--- src/rtl/sigma_pkg.sv ---
// Shared constants and types for the sigma_act activation stage.
// Fixed-point format is Q3.12 signed: 1.0 == ONE_Q.
// Optional feature macro used by this slice: SIGMA_RELU_EN.
package sigma_pkg;

    localparam int unsigned ACT_W    = 16;
    localparam int unsigned Q_FRAC   = 12;
    localparam int unsigned ONE_Q    = 1 << Q_FRAC;   // 4096

    // PLAN breakpoints on |x|
    localparam int unsigned BP_5_0   = 20480;
    localparam int unsigned BP_2_375 = 9728;
    localparam int unsigned BP_1_0   = 4096;

    // PLAN segment offsets
    localparam int unsigned OFF_A    = 3456;
    localparam int unsigned OFF_B    = 2560;
    localparam int unsigned OFF_C    = 2048;

    typedef logic signed [ACT_W-1:0] act_t;

    typedef enum logic {
        ACT_SIGMOID = 1'b0,
        ACT_RELU    = 1'b1
    } act_mode_e;

endpackage

--- src/rtl/sigma_plan.sv ---
// Two-stage PLAN sigmoid pipeline.
// S1 registers sign and saturated magnitude; S2 evaluates the piecewise
// curve and mirrors it for negative inputs.
// With SIGMA_RELU_EN defined, a per-sample act_sel bit travels with the
// data and selects ReLU instead of the sigmoid.
module sigma_plan
    import sigma_pkg::*;
#(
    parameter int unsigned DATA_W = 16
) (
    input  logic              clk,
    input  logic              reset,
`ifdef SIGMA_RELU_EN
    input  logic              in_act_sel,
`endif
    input  logic              in_valid,
    input  logic [DATA_W-1:0] in_data,
    output logic              s1_valid,
    output logic              out_valid,
    output logic [DATA_W-1:0] out_data
);

    localparam logic [DATA_W-1:0] MAG_MAX  = {1'b0, {(DATA_W-1){1'b1}}};
    localparam logic [DATA_W-1:0] MOST_NEG = {1'b1, {(DATA_W-1){1'b0}}};

    logic              s1_valid_q, s1_valid_d;
    logic              s1_sign_q,  s1_sign_d;
    logic [DATA_W-1:0] s1_mag_q,   s1_mag_d;
`ifdef SIGMA_RELU_EN
    act_mode_e         s1_mode_q,  s1_mode_d;
`endif
    logic              s2_valid_q, s2_valid_d;
    logic [DATA_W-1:0] s2_y_q,     s2_y_d;
    logic [DATA_W-1:0] curve_y;

    // S1: split the sample into sign and magnitude, saturating the most negative code
    always_comb begin
        s1_valid_d = in_valid;
        s1_sign_d  = in_data[DATA_W-1];
        if (!in_data[DATA_W-1]) begin
            s1_mag_d = in_data;
        end else if (in_data == MOST_NEG) begin
            s1_mag_d = MAG_MAX;
        end else begin
            s1_mag_d = -in_data;
        end
`ifdef SIGMA_RELU_EN
        s1_mode_d = in_act_sel ? ACT_RELU : ACT_SIGMOID;
`endif
    end

    // S2: evaluate the PLAN segment on |x|, then mirror about 0.5 for negative x
    always_comb begin
        s2_valid_d = s1_valid_q;
        if (s1_mag_q >= DATA_W'(BP_5_0)) begin
            curve_y = DATA_W'(ONE_Q);
        end else if (s1_mag_q >= DATA_W'(BP_2_375)) begin
            curve_y = (s1_mag_q >> 5) + DATA_W'(OFF_A);
        end else if (s1_mag_q >= DATA_W'(BP_1_0)) begin
            curve_y = (s1_mag_q >> 3) + DATA_W'(OFF_B);
        end else begin
            curve_y = (s1_mag_q >> 2) + DATA_W'(OFF_C);
        end
        s2_y_d = s1_sign_q ? (DATA_W'(ONE_Q) - curve_y) : curve_y;
`ifdef SIGMA_RELU_EN
        if (s1_mode_q == ACT_RELU) begin
            s2_y_d = s1_sign_q ? '0 : s1_mag_q;
        end
`endif
    end

    // Pipeline registers; reset flushes every in-flight sample
    always_ff @(posedge clk) begin
        if (reset) begin
            s1_valid_q <= 1'b0;
            s1_sign_q  <= 1'b0;
            s1_mag_q   <= '0;
`ifdef SIGMA_RELU_EN
            s1_mode_q  <= ACT_SIGMOID;
`endif
            s2_valid_q <= 1'b0;
            s2_y_q     <= '0;
        end else begin
            s1_valid_q <= s1_valid_d;
            s1_sign_q  <= s1_sign_d;
            s1_mag_q   <= s1_mag_d;
`ifdef SIGMA_RELU_EN
            s1_mode_q  <= s1_mode_d;
`endif
            s2_valid_q <= s2_valid_d;
            s2_y_q     <= s2_y_d;
        end
    end

    assign s1_valid  = s1_valid_q;
    assign out_valid = s2_valid_q;
    assign out_data  = s2_y_q;

endmodule

--- src/rtl/sigma_act.sv ---
// Activation stage after the MAC: PLAN sigmoid pipeline feeding a
// per-neuron activation buffer with fill/overflow flags.
// Optional macro SIGMA_RELU_EN adds the act_sel port (ReLU select).
module sigma_act
    import sigma_pkg::*;
#(
    parameter int unsigned DATA_W      = 16,
    parameter int unsigned NUM_NEURONS = 10,
    parameter int unsigned ADDR_W      = 4
) (
    input  logic              clk,
    input  logic              reset,
`ifdef SIGMA_RELU_EN
    input  logic              act_sel,
`endif
    input  logic              mac_done,
    input  logic [DATA_W-1:0] mac_out,
    input  logic              clear,
    input  logic [ADDR_W-1:0] rd_addr,
    output logic [DATA_W-1:0] rd_data,
    output logic              buf_full,
    output logic              layer_done,
    output logic              overflow,
    output logic              busy
);

    localparam int unsigned PTR_W = $clog2(NUM_NEURONS + 1);

    logic              s1_valid;
    logic              s2_valid;
    logic [DATA_W-1:0] s2_y;

    logic [DATA_W-1:0] mem_q [NUM_NEURONS];
    logic [DATA_W-1:0] mem_d [NUM_NEURONS];
    logic [PTR_W-1:0]  wr_ptr_q,     wr_ptr_d;
    logic              buf_full_q,   buf_full_d;
    logic              layer_done_q, layer_done_d;
    logic              overflow_q,   overflow_d;
    logic [DATA_W-1:0] rd_data_q,    rd_data_d;

    sigma_plan #(
        .DATA_W (DATA_W)
    ) u_plan (
        .clk        (clk),
        .reset      (reset),
`ifdef SIGMA_RELU_EN
        .in_act_sel (act_sel),
`endif
        .in_valid   (mac_done),
        .in_data    (mac_out),
        .s1_valid   (s1_valid),
        .out_valid  (s2_valid),
        .out_data   (s2_y)
    );

    // Buffer write, pointer and flags; clear overrides the flags but a
    // colliding S2 result still lands in entry 0
    always_comb begin
        mem_d        = mem_q;
        wr_ptr_d     = wr_ptr_q;
        buf_full_d   = buf_full_q;
        overflow_d   = overflow_q;
        layer_done_d = 1'b0;
        if (clear) begin
            wr_ptr_d   = '0;
            buf_full_d = 1'b0;
            overflow_d = 1'b0;
            if (s2_valid) begin
                mem_d[0] = s2_y;
                wr_ptr_d = PTR_W'(1);
            end
        end else if (s2_valid) begin
            if (buf_full_q) begin
                overflow_d = 1'b1;
            end else begin
                for (int unsigned i = 0; i < NUM_NEURONS; i++) begin
                    if (PTR_W'(i) == wr_ptr_q) begin
                        mem_d[i] = s2_y;
                    end
                end
                wr_ptr_d = wr_ptr_q + PTR_W'(1);
                if (wr_ptr_q == PTR_W'(NUM_NEURONS - 1)) begin
                    buf_full_d   = 1'b1;
                    layer_done_d = 1'b1;
                end
            end
        end
    end

    // Read port samples the pre-write contents; out-of-range addresses read 0
    always_comb begin
        rd_data_d = '0;
        for (int unsigned i = 0; i < NUM_NEURONS; i++) begin
            if (ADDR_W'(i) == rd_addr) begin
                rd_data_d = mem_q[i];
            end
        end
    end

    // State registers
    always_ff @(posedge clk) begin
        if (reset) begin
            mem_q        <= '{default: '0};
            wr_ptr_q     <= '0;
            buf_full_q   <= 1'b0;
            layer_done_q <= 1'b0;
            overflow_q   <= 1'b0;
            rd_data_q    <= '0;
        end else begin
            mem_q        <= mem_d;
            wr_ptr_q     <= wr_ptr_d;
            buf_full_q   <= buf_full_d;
            layer_done_q <= layer_done_d;
            overflow_q   <= overflow_d;
            rd_data_q    <= rd_data_d;
        end
    end

    assign rd_data    = rd_data_q;
    assign buf_full   = buf_full_q;
    assign layer_done = layer_done_q;
    assign overflow   = overflow_q;
    assign busy       = s1_valid | s2_valid;

endmodule

--- config.mk ---
export PLATFORM = ihp-sg13g2
export DESIGN_NAME = sigma_act
export DESIGN_NICKNAME = d
export VERILOG_FILES = /design/src/rtl/sigma_pkg.sv /design/src/rtl/sigma_plan.sv /design/src/rtl/sigma_act.sv
export SDC_FILE = /design/constraint.sdc
export NUM_CORES = 1
export LEC_CHECK = 0
export ABC_AREA = 1
export BUFFER_PORTS_ARGS = -buffer_cell sg13g2_buf_2
export CORE_AREA = 18 18 185 188
export DETAILED_ROUTE_END_ITERATION = 10
export DIE_AREA = 0 0 203 206
export GPL_ROUTABILITY_DRIVEN = 0
export PLACE_DENSITY = 0.8
export SYNTH_ARGS = -nofsm -noshare
export SYNTH_HDL_FRONTEND = slang
export SYNTH_SLANG_ARGS = --single-unit
--- constraint.sdc ---
create_clock -name clk -period 1.8 [get_ports clk]
set_clock_uncertainty 0.15 [all_clocks]
set_input_delay 0.27 -clock clk [delete_from_list [all_inputs] [get_ports clk]]
set_output_delay 0.27 -clock clk [all_outputs]
set_load 0.1 [all_outputs]
== Word-level counts from Yosys, hierarchy flattened ==
Cells that the tools add are included.

* Bits of input ports: 24
* Word-level logic and storage cells: 111
* Flip-flop bits (word level): 218
* Output and inout bits: 20

* Bitwise logic cells: 5
* Muxes and demuxes: 36
* Equality and inequality tests: 21
* Reduce and logical (&&, ||, !) cells: 19
* $lt $le $gt $ge: 3
* $add $sub $neg: 6

{| class="wikitable"
|+ Operators by type and width
! cell !! number
|-
| 16-bit 2-to-1 mux || 26
|-
| 160-bit 2-to-1 mux || 2
|-
| 4-bit AND reduction || 9
|-
| 3-bit by 4-bit == test with 1-bit output (first input constant) || 8
|-
| 15-bit 2-to-1 mux || 2
|-
| 16-bit == test (second input constant) || 1
|-
| 2-bit by 4-bit == test with 1-bit output (first input constant) || 4
|-
| 4-bit == test (first input constant) || 4
|-
| 16-bit by 13-bit greater-or-equal comparator with 1-bit output (second input constant) || 1
|-
| 16-bit by 14-bit greater-or-equal comparator with 1-bit output (second input constant) || 1
|-
| 16-bit by 15-bit greater-or-equal comparator with 1-bit output (second input constant) || 1
|-
| 16-bit negation || 1
|-
| 13-bit by 16-bit subtractor with 16-bit output (first input constant) || 1
|-
| 14-bit by 12-bit adder with 15-bit output (second input constant) || 1
|-
| 13-bit by 12-bit adder with 14-bit output (second input constant) || 1
|-
| 11-bit by 12-bit adder with 13-bit output (second input constant) || 1
|-
| 4-bit 2-to-1 mux || 3
|-
| 1-bit by 4-bit == test with 1-bit output (first input constant) || 2
|-
| 4-bit zero test || 2
|-
| 4-bit by 1-bit adder with 4-bit output (second input constant) || 1
|-
| 4-bit == test (second input constant) || 1
|-
| 1-bit NOT || 4
|-
| 2-bit AND reduction || 2
|-
| 2-bit nonzero test || 2
|-
| other kinds (7) || 9
|}

== Depth between registers and ports, before layout ==
Gate-level depths: netlist of the first run.

* Depth in word-level cells: 11
* Mapped depth: 15

== Hierarchy ==
From an unflattened synthesis of the first run, not the netlist that was laid out.

* Cells, all modules: 1292
* Area, all modules: 19954.5 µm²

{| class="wikitable"
|+ By module, submodules not included
! module !! area an instance (µm²) !! cells an instance !! times used !! seq. area each (µm²)
|-
| sigma_act || 16804.9 || 1077 || 1 || 8965.0
|-
| sigma_plan || 3149.6 || 215 || 1 || 1469.7
|}

== Worst setup path before layout of the first run ==
Ideal clock, no wire load.

* Path kind: in2reg
* Start point: in mac_out[1]
* End point: reg u_plan.s1_mag_q[10]
* Setup slack: 171 ps
* Stages on the path: 15
* Buffers on the path: 1
* Required time: 1521 ps
* Arrival time: 1350 ps
* Cell sequence: inv_1 > nand3_1 > nand2b_1 > nor2_2 > nand2b_2 > nor2_2 > nand3b_1 > nor2_2 > nand2_1 > nor2_2 > nand2_2 > nor2_2 > nand2_2 > buf_4 > a21oi_1

* Word-level cells in the longest chain between the ends: 3

{| class="wikitable"
|+ RTL lines
! item !! line !! text
|-
| start: declaration || sigma_act.sv:17 || <nowiki>input logic [DATA_W-1:0] mac_out,</nowiki>
|-
| 16-bit negation or 16-bit == test (tied branches) || sigma_plan.sv:45, sigma_plan.sv:42 ||
|-
| 15-bit 2-to-1 mux (*) || sigma_plan.sv:42 || <nowiki>end else if (in_data == MOST_NEG) begin</nowiki>
|-
| 15-bit 2-to-1 mux (*) || sigma_plan.sv:40 || <nowiki>if (!in_data[DATA_W-1]) begin</nowiki>
|-
| end signal: assignment || sigma_plan.sv:86 || <nowiki>s1_mag_q <= s1_mag_d;</nowiki>
|-
| end: declaration || sigma_plan.sv:28 || <nowiki>logic [DATA_W-1:0] s1_mag_q, s1_mag_d;</nowiki>
|}

Every way passes the cells marked *; elsewhere a longest branch is shown, timed or not.
A chain may end at the register's enable or synchronous reset.

== Final worst setup path of the first run ==
* Start point: reg u_plan.s1_mag_q[15]
* End point: reg u_plan.s2_y_q[10], in the netlist u_plan.out_data[10]

* Word-level cells in the longest chain between the ends: 6

{| class="wikitable"
|+ RTL lines
! item !! line !! text
|-
| 16-bit by 13-bit greater-or-equal comparator with 1-bit output || sigma_plan.sv:59 || <nowiki>end else if (s1_mag_q >= DATA_W'(BP_1_0)) begin</nowiki>
|-
| 16-bit 2-to-1 mux || sigma_plan.sv:59 ||
|-
| 16-bit 2-to-1 mux || sigma_plan.sv:57 || <nowiki>end else if (s1_mag_q >= DATA_W'(BP_2_375)) begin</nowiki>
|-
| 16-bit 2-to-1 mux (*) || sigma_plan.sv:55 || <nowiki>if (s1_mag_q >= DATA_W'(BP_5_0)) begin</nowiki>
|-
| 13-bit by 16-bit subtractor with 16-bit output || sigma_plan.sv:64 || <nowiki>s2_y_d = s1_sign_q ? (DATA_W'(ONE_Q) - curve_y) : curve_y;</nowiki>
|-
| 16-bit 2-to-1 mux (*) || sigma_plan.sv:64 ||
|-
| end signal: assignment || sigma_plan.sv:91 || <nowiki>s2_y_q <= s2_y_d;</nowiki>
|-
| end: declaration || sigma_plan.sv:33 || <nowiki>logic [DATA_W-1:0] s2_y_q, s2_y_d;</nowiki>
|}

Marked as above.

==> results of run 1 <==
## registers in the layout (all words and copies together), names as in the netlist, 4 cells and up
| register | flops |
|---|---|
| wr_ptr_q | 4 |
| u_plan.out_data | 13 |
| mem_q | 130 |
| rd_data | 15 |
| u_plan.s1_mag_q | 14 |
## Yosys cell counts (all sizes together)
cell type,number,area [µm²]
nor3,6,68.9
o21ai,159,1440
tiehi,1,7.26
a21oi,176,1650
and3,3,38.1
dfrbpq,182,8920
nor2,82,631
and2,9,81.6
a22oi,10,108
nand2,103,795
nand3,13,118
tielo,1,7.26
xnor2,7,102
nor2b,6,58.1
and4,1,14.5
nand2b,4,41.7
nand3b,4,50.8
a21o,1,12.7
inv,150,833
buf,72,611
a221oi,25,363
nor4,1,10.9
nand4,7,76.2
xor2,7,102
## through the flow
| stage | hold slack [ns] | cell area, µm² | TNS, ns | std cells | setup WS (ns) |
|---|---|---|---|---|---|
| 2_1_floorplan | 0.0993 | 17500 | 0 | 1213 | 0.171 |
| 5_1_grt | 0.00118 | 20000 | -0.0928 | 1378 | -0.0354 |
| 3_5_place_dp | 0.119 | 18100 | -0.0894 | 1293 | -0.0135 |
| 6_report | 0.0181 | 20000 | 0 | 1378 | 0.0629 |
| 4_1_cts | 0.00112 | 19800 | 0 | 1363 | 0.000744 |
| 3_3_place_gp | 0.103 | 18100 | 0 | 1293 | 0.0403 |
## worst paths after layout
path,start,endpoint,slack [ns],cells after the start
max reg2reg,u_plan.s1_mag_q[15],u_plan.out_data[10],0.06,12
min reg2reg,u_plan.s1_valid,u_plan.out_valid,0.13,2
max,u_plan.s1_mag_q[15],u_plan.out_data[10],0.06,12
min,mac_out[6],u_plan.s1_mag_q[6],0.02,3
## power groups by stage
stage / Clock, mW / Sequential [mW] / Combinational [mW]
floorplan: 0 / 5.65 / 0.361
global placement: 0 / 5.68 / 0.446
detailed placement: 0 / 5.68 / 0.457
CTS: 3.95 / 5.64 / 0.474
global route: 4.13 / 5.64 / 0.566
finish: 3.93 / 5.64 / 0.506
## metal layers
metal	up-vias	share of wire	routed length, µm	GRT usage
Metal2	3605	0.53	16700	0.268
Metal5	-	0	0	0
Metal3	238	0.43	13400	0.151
Metal1	4070	-	-	-
Metal4	0	0.043	1350	0.00108
## critical path, delay by kind of cell (launching register included)
| family | cells | cell delay (ns) |
|---|---|---|
| and+or+nand+nor | 10 | 1.05 |
| AOI/OAI and AO/OA | 1 | 0.10 |
| buffers and inverters | 1 | 0.15 |
| DFF | 1 | 0.18 |
## layout make-up
type,instances,area share
clock inverter,10,0.00273
multi-input combinational,624,0.289
clock buffer,49,0.0753
sequential,182,0.447
inverter,150,0.0417
timing repair buffer,178,0.0771
tie,185,0.0672
## cell families (layout without fill, tap and decap cells)
logic type,after synthesis,after routing,share of synthesized area
buffers and inverters,222,387,0.0895
XOR/XNOR,14,14,0.0126
other,2,185,0.000899
flip-flops,182,182,0.552
AO/OA/AOI/OAI,371,371,0.222
AND/OR/NAND/NOR,239,239,0.123
## timing repair
item,4_1_cts,5_1_grt
setup buffers,0,15
pin swaps,1,9
setup endpoints to repair,1,6
endpoints found under the hold margin,14,0
gates cloned,0,0
gates resized for setup,0,7
hold buffers,11,0
==> flow_summary_export.csv, run 1 <==
group,metric,value,unit
detailed_routing,drc,0,
finish,final_nets,1394,
detailed_routing,first_pass_iters,5,
clock_network,cts-root-buf,"buf_8",
synth,synth.cell_area,16100,µm²
power_and_ir_drop,power.internal,8.39,mW
floorplan,core-area,27700,µm²
run_status,run_status,"complete, but fails checks",
power_and_ir_drop,power_density,504,nW/µm²
finish,final_common_cell,"tiehi",
global_routing,overflow,0,
power_and_ir_drop,switchingPower,1.68,mW
global_routing,number_of_antenna_violations_at_the_first_check_in_global_routing,0,
detailed_routing,antenna_violating_nets_post_route,0,
place,place.port_buffers,43,
timing,hold_viol,0,
synth,synthCells,1030,
synth,synth_seq_area_share,0.552,
clock_network,clkSlewWorstSetupHoldPaths,0.03,ns
finish,filler_cell_count,1250,
synth,yosysWarnings,1,
finish,finish.utilization,0.721,
flow_run,timing.max_cap.violations,0,
timing,min_period_over_period,0.965,
power_and_ir_drop,total_power,10.1,mW
run_status,violations,"max-fanout violations",
worst_setup_path,crit_chain,"nor2_2 > nand2_2 > buf_1 > nand2_1 > and2_1 > a21oi_1 > nor3_2 > nand4_1 > nand2_2 > nand2_2 > nand2_2 > nor2b_2",
global_routing,vias_in_the_first_global_route,7737,
finish,synthToLayoutAreaGrowth,23.7,%
place,place.detailed.hpwl,23.6,mm
power_and_ir_drop,power.static_leakage,603,nW
synth,number_of_library_cell_types_mapped_by_synthesis,33,
floorplan,die_height,206,µm
finish,storage_cell_area,8920,µm²
synth,ys_seq_elements,182,
floorplan,taps,0,
timing,max_freq,576,MHz
global_routing,grt_pass1_wl,50.1,mm
clock_network,maximum_level_of_the_cts_h_tree,5,
global_routing,pin_count_of_the_biggest_net_entering_global_routing,17,
finish,drive_above_1_share,0.114,
hold_path,tightest_hold_check_type,"primary input to flip-flop",
finish,number_of_antenna_cells_inserted,0,
clock_network,cts_inserted_buffers,49,
finish,area_used_by_multi_input_combinational_logic,5770,µm²
power_and_ir_drop,power.share.switching,0.167,
worst_setup_path,start_kind,"flip-flop",
floorplan,die_w,203,µm
worst_setup_path,cp_slowest_stage_delay,0.18,ns
timing,max_slew.worst_pin.slew,0.324,ns
detailed_routing,drtIter0Drc,583,
power_and_ir_drop,power.share.sequential,0.560,
finish,commonest_cells_after_routing_fill_and_taps_aside,"tiehi, dfrbpq_1, a21oi_1",
worst_setup_path,worst_setup_path_end_kind,"flip-flop",
clock_network,cts_buffer_depth,3,
detailed_routing,via_density_per_instance,5.74,
power_and_ir_drop,p_comb_frac,0.050,
timing,timing.slew.headroom,0.871,
power_and_ir_drop,power.clock.fraction,0.390,
floorplan,die_area,41800,µm²
floorplan,io_pins,44,
clock_network,clkLatencyLatePin,0.37,ns
clock_network,clock_sinks,182,
worst_setup_path,critical_path_arrival,1.84,ns
clock_network,tritoncts,"built",
timing,finalMaxSlewViolations,0,
detailed_routing,detail_route.wirelength,31.5,mm
timing,period_minus_slack,1.74,ns
floorplan,placementRows,44,
detailed_routing,detail_route.wl_per_cell,22.8,µm
worst_setup_path,path_max_fanout,6,
synth,synth_area_per_cell,15.7,µm²
power_and_ir_drop,max-vdd-ir-drop,9.45,mV
worst_setup_path,cpMaxStageDelayCell,"dfrbpq_1",
timing,max_fanout_violation_count,1,
worst_setup_path,path_common_cell,"nand2_2",
global_routing,global_route_usage_over_all_layers,0.102,
timing,setup_viol_count_final,0,
floorplan,initial_core_util,0.583,
worst_setup_path,critical_path_class,"flip-flop to flip-flop",
worst_setup_path,required,1.90,ns
timing,grt_setup_unrepaired,"true",
detailed_routing,vias,7913,
(Power assumes the default switching activity.)
==> inputs of run 2 (changes only) <==
- CORE_AREA: 18 18 185 188 -> 18 18 199 202
- DIE_AREA: 0 0 203 206 -> 0 0 217 220
- PLACE_DENSITY: 0.8 -> 0.73
- clock period: 1.8 -> 1.52 ns (I/O delays scaled with it)
==> run 2 against run 1 <==
The run ends with max-fanout violations, negative setup slack unresolved. First-iteration DRC count is 13% lower. Die area is 14% higher. Flip-flop and latch count stayed put. Core utilization is 8.4 points lower.
==> flow_summary_export.csv, run 2 (synthesized netlist as in run 1, its figures left out) <==
group,metric,value,unit
global_routing,overflow,0,
worst_setup_path,cp_slowest_stage_delay,0.18,ns
floorplan,initial_core_util,0.493,
floorplan,taps,0,
timing,max_freq,584,MHz
timing,period_minus_slack,1.71,ns
timing,hold_slack,0.0311,ns
finish,drive_above_1_share,0.142,
finish,fin_area,20900,µm²
floorplan,die_height,220,µm
timing,min_period_over_period,1.13,
finish,final_nets,1459,
floorplan,placementRows,48,
detailed_routing,drc,0,
power_and_ir_drop,max-vdd-ir-drop,7.77,mV
finish,commonest_cells_after_routing_fill_and_taps_aside,"tiehi, dfrbpq_1, a21oi_1",
finish,final_common_cell,"tiehi",
worst_setup_path,worst_reg_to_reg_setup_slack,-0.19,ns
global_routing,pin_count_of_the_biggest_net_entering_global_routing,17,
detailed_routing,via_density_per_instance,5.51,
timing,max_slew.worst_pin.slew,0.262,ns
power_and_ir_drop,total_power,12.0,mW
hold_path,tightest_hold_check_type,"primary input to flip-flop",
detailed_routing,detail_route.wirelength,32.3,mm
detailed_routing,antenna_violating_nets_post_route,0,
worst_setup_path,path_max_fanout,6,
finish,finish.utilization,0.637,
power_and_ir_drop,power.internal,10.0,mW
place,dpl_cell_area,18800,µm²
worst_setup_path,critical_path_class,"flip-flop to flip-flop",
detailed_routing,vias,7960,
worst_setup_path,worst_setup_path_end_kind,"flip-flop",
timing,grt_setup_unrepaired,"true",
power_and_ir_drop,p_comb_frac,0.057,
detailed_routing,first_pass_iters,4,
run_status,violations,"max-fanout violations, negative setup slack",
worst_setup_path,path_common_cell,"nand2_2",
detailed_routing,detail_route.wl_per_cell,22.4,µm
worst_setup_path,worstReg2RegEnd,"u_plan.out_data[8]",
run_status,run_status,"complete, but fails checks",
clock_network,tritoncts,"built",
finish,number_of_antenna_cells_inserted,0,
global_routing,vias_in_the_first_global_route,8078,
power_and_ir_drop,power.share.switching,0.169,
timing,max_fanout_violation_count,1,
timing,layout_setup_ws,-0.192,ns
timing,hold_viol,0,
floorplan,io_pins,44,
hold_path,hold_depth,4,
worst_setup_path,cpMaxStageDelayCell,"dfrbpq_2",
hold_path,worst_hold_startpoint,"mac_out[15]",
finish,largest_register,"mem_q",
detailed_routing,drtIter0Drc,510,
flow_run,timing.max_cap.violations,0,
power_and_ir_drop,switchingPower,2.03,mW
floorplan,die_area,47700,µm²
timing,finalMaxSlewViolations,0,
power_and_ir_drop,power_density,576,nW/µm²
finish,synthToLayoutAreaGrowth,29.3,%
finish,largest_reg_flops,130,
global_routing,global_route_usage_over_all_layers,0.0914,
clock_network,cts-root-buf,"buf_8",
power_and_ir_drop,power.share.sequential,0.555,
floorplan,core-area,32700,µm²
place,place.port_buffers,43,
hold_path,min_to,"u_plan.s1_mag_q[13]",
power_and_ir_drop,power.clock.fraction,0.388,
timing,timing.slew.headroom,0.895,
clock_network,maximum_level_of_the_cts_h_tree,5,
clock_network,cts_inserted_buffers,49,
worst_setup_path,crit_chain,"nor2_2 > inv_4 > a21oi_2 > buf_2 > buf_1 > nand2_2 > nand2_2 > nand4_1 > nor3_2 > buf_2 > nand2_2 > o21ai_1 > o21ai_1 > a21oi_1",
worst_setup_path,required,1.62,ns
clock_network,clkLatencyLatePin,0.37,ns
floorplan,die_w,217,µm
clock_network,clock_sinks,182,
clock_network,clkSlewWorstSetupHoldPaths,0.03,ns
worst_setup_path,start_kind,"flip-flop",
finish,filler_cell_count,1639,
timing,setup_viol_count_final,9,
worst_setup_path,worstRegToRegCells,14,
global_routing,number_of_antenna_violations_at_the_first_check_in_global_routing,0,
place,place.detailed.hpwl,24.4,mm
power_and_ir_drop,power.static_leakage,871,nW
finish,area_used_by_multi_input_combinational_logic,5830,µm²
clock_network,cts_buffer_depth,3,
finish,storage_cell_area,8920,µm²
worst_setup_path,critical_path_arrival,1.81,ns
worst_setup_path,crit-reg2reg-launch,"u_plan.s1_mag_q[15]",
global_routing,grt_pass1_wl,51.5,mm
## run 2: power by group through the flow
stage | registers [mW] | clock network [mW] | logic (mW)
after floorplan | 6.69 | 0 | 0.428
after detailed placement | 6.73 | 0 | 0.606
after CTS | 6.68 | 4.72 | 0.646
final | 6.68 | 4.67 | 0.682
after global routing | 6.68 | 4.92 | 0.762
after global placement | 6.73 | 0 | 0.590
## run 2: worst max-delay path by stage
stage,startpoint,slack (ns),endpoint
2_1_floorplan,u_plan.s1_mag_q[15],-0.05,u_plan.out_data[10]
5_1_grt,u_plan.s1_mag_q[15],-0.29,u_plan.out_data[8]
3_5_place_dp,mac_out[2],-0.23,u_plan.s1_mag_q[10]
6_report,u_plan.s1_mag_q[15],-0.19,u_plan.out_data[8]
3_3_place_gp,mac_out[2],-0.18,u_plan.s1_mag_q[12]
4_1_cts,u_plan.s1_mag_q[15],-0.16,u_plan.out_data[8]
## run 2: cell type report
| type | count | share of cell area |
|---|---|---|
| flip-flops and latches | 182 | 0.427 |
| multi-input cells | 624 | 0.279 |
| repair buffers | 243 | 0.113 |
| clock inverters | 10 | 0.00261 |
| tie cells | 185 | 0.0643 |
| inverters | 150 | 0.0405 |
| clock buffers | 50 | 0.0724 |
## run 2: metrics by stage
step / setup TNS [ns] / worst slack [ns] / std cells
finish: -0.881 / -0.192 / 1444
global placement: -2.34 / -0.184 / 1351
global route: -2.21 / -0.293 / 1444
CTS: -0.737 / -0.159 / 1437
detailed placement: -3.64 / -0.230 / 1354
floorplan: -0.447 / -0.0508 / 1213
## run 2: worst max-delay path: cells and delay by family (launching register included)
| family | cells | cell delay, ns |
|---|---|---|
| buf+inv | 4 | 0.34 |
| flops | 1 | 0.18 |
| simple gates | 6 | 0.56 |
| compound gates | 4 | 0.36 |
## run 2: layer usage
| metal | routed length, µm | vias up | global-route usage |
|---|---|---|---|
| Metal5 | 0 | - | 0 |
| Metal4 | 1490 | 0 | 0.00168 |
| Metal3 | 14200 | 216 | 0.146 |
| Metal2 | 16600 | 3553 | 0.228 |
| Metal1 | - | 4191 | - |
## run 2: repair_timing
| action | 4_1_cts | 5_1_grt |
|---|---|---|
| endpoints found under the hold margin | 18 | 0 |
| setup endpoints to repair | 9 | 56 |
| resized for setup | 7 | 26 |
| cloned | 0 | 0 |
| pin swaps | 6 | 26 |
| setup buffers | 9 | 13 |
| hold buffers | 14 | 0 |
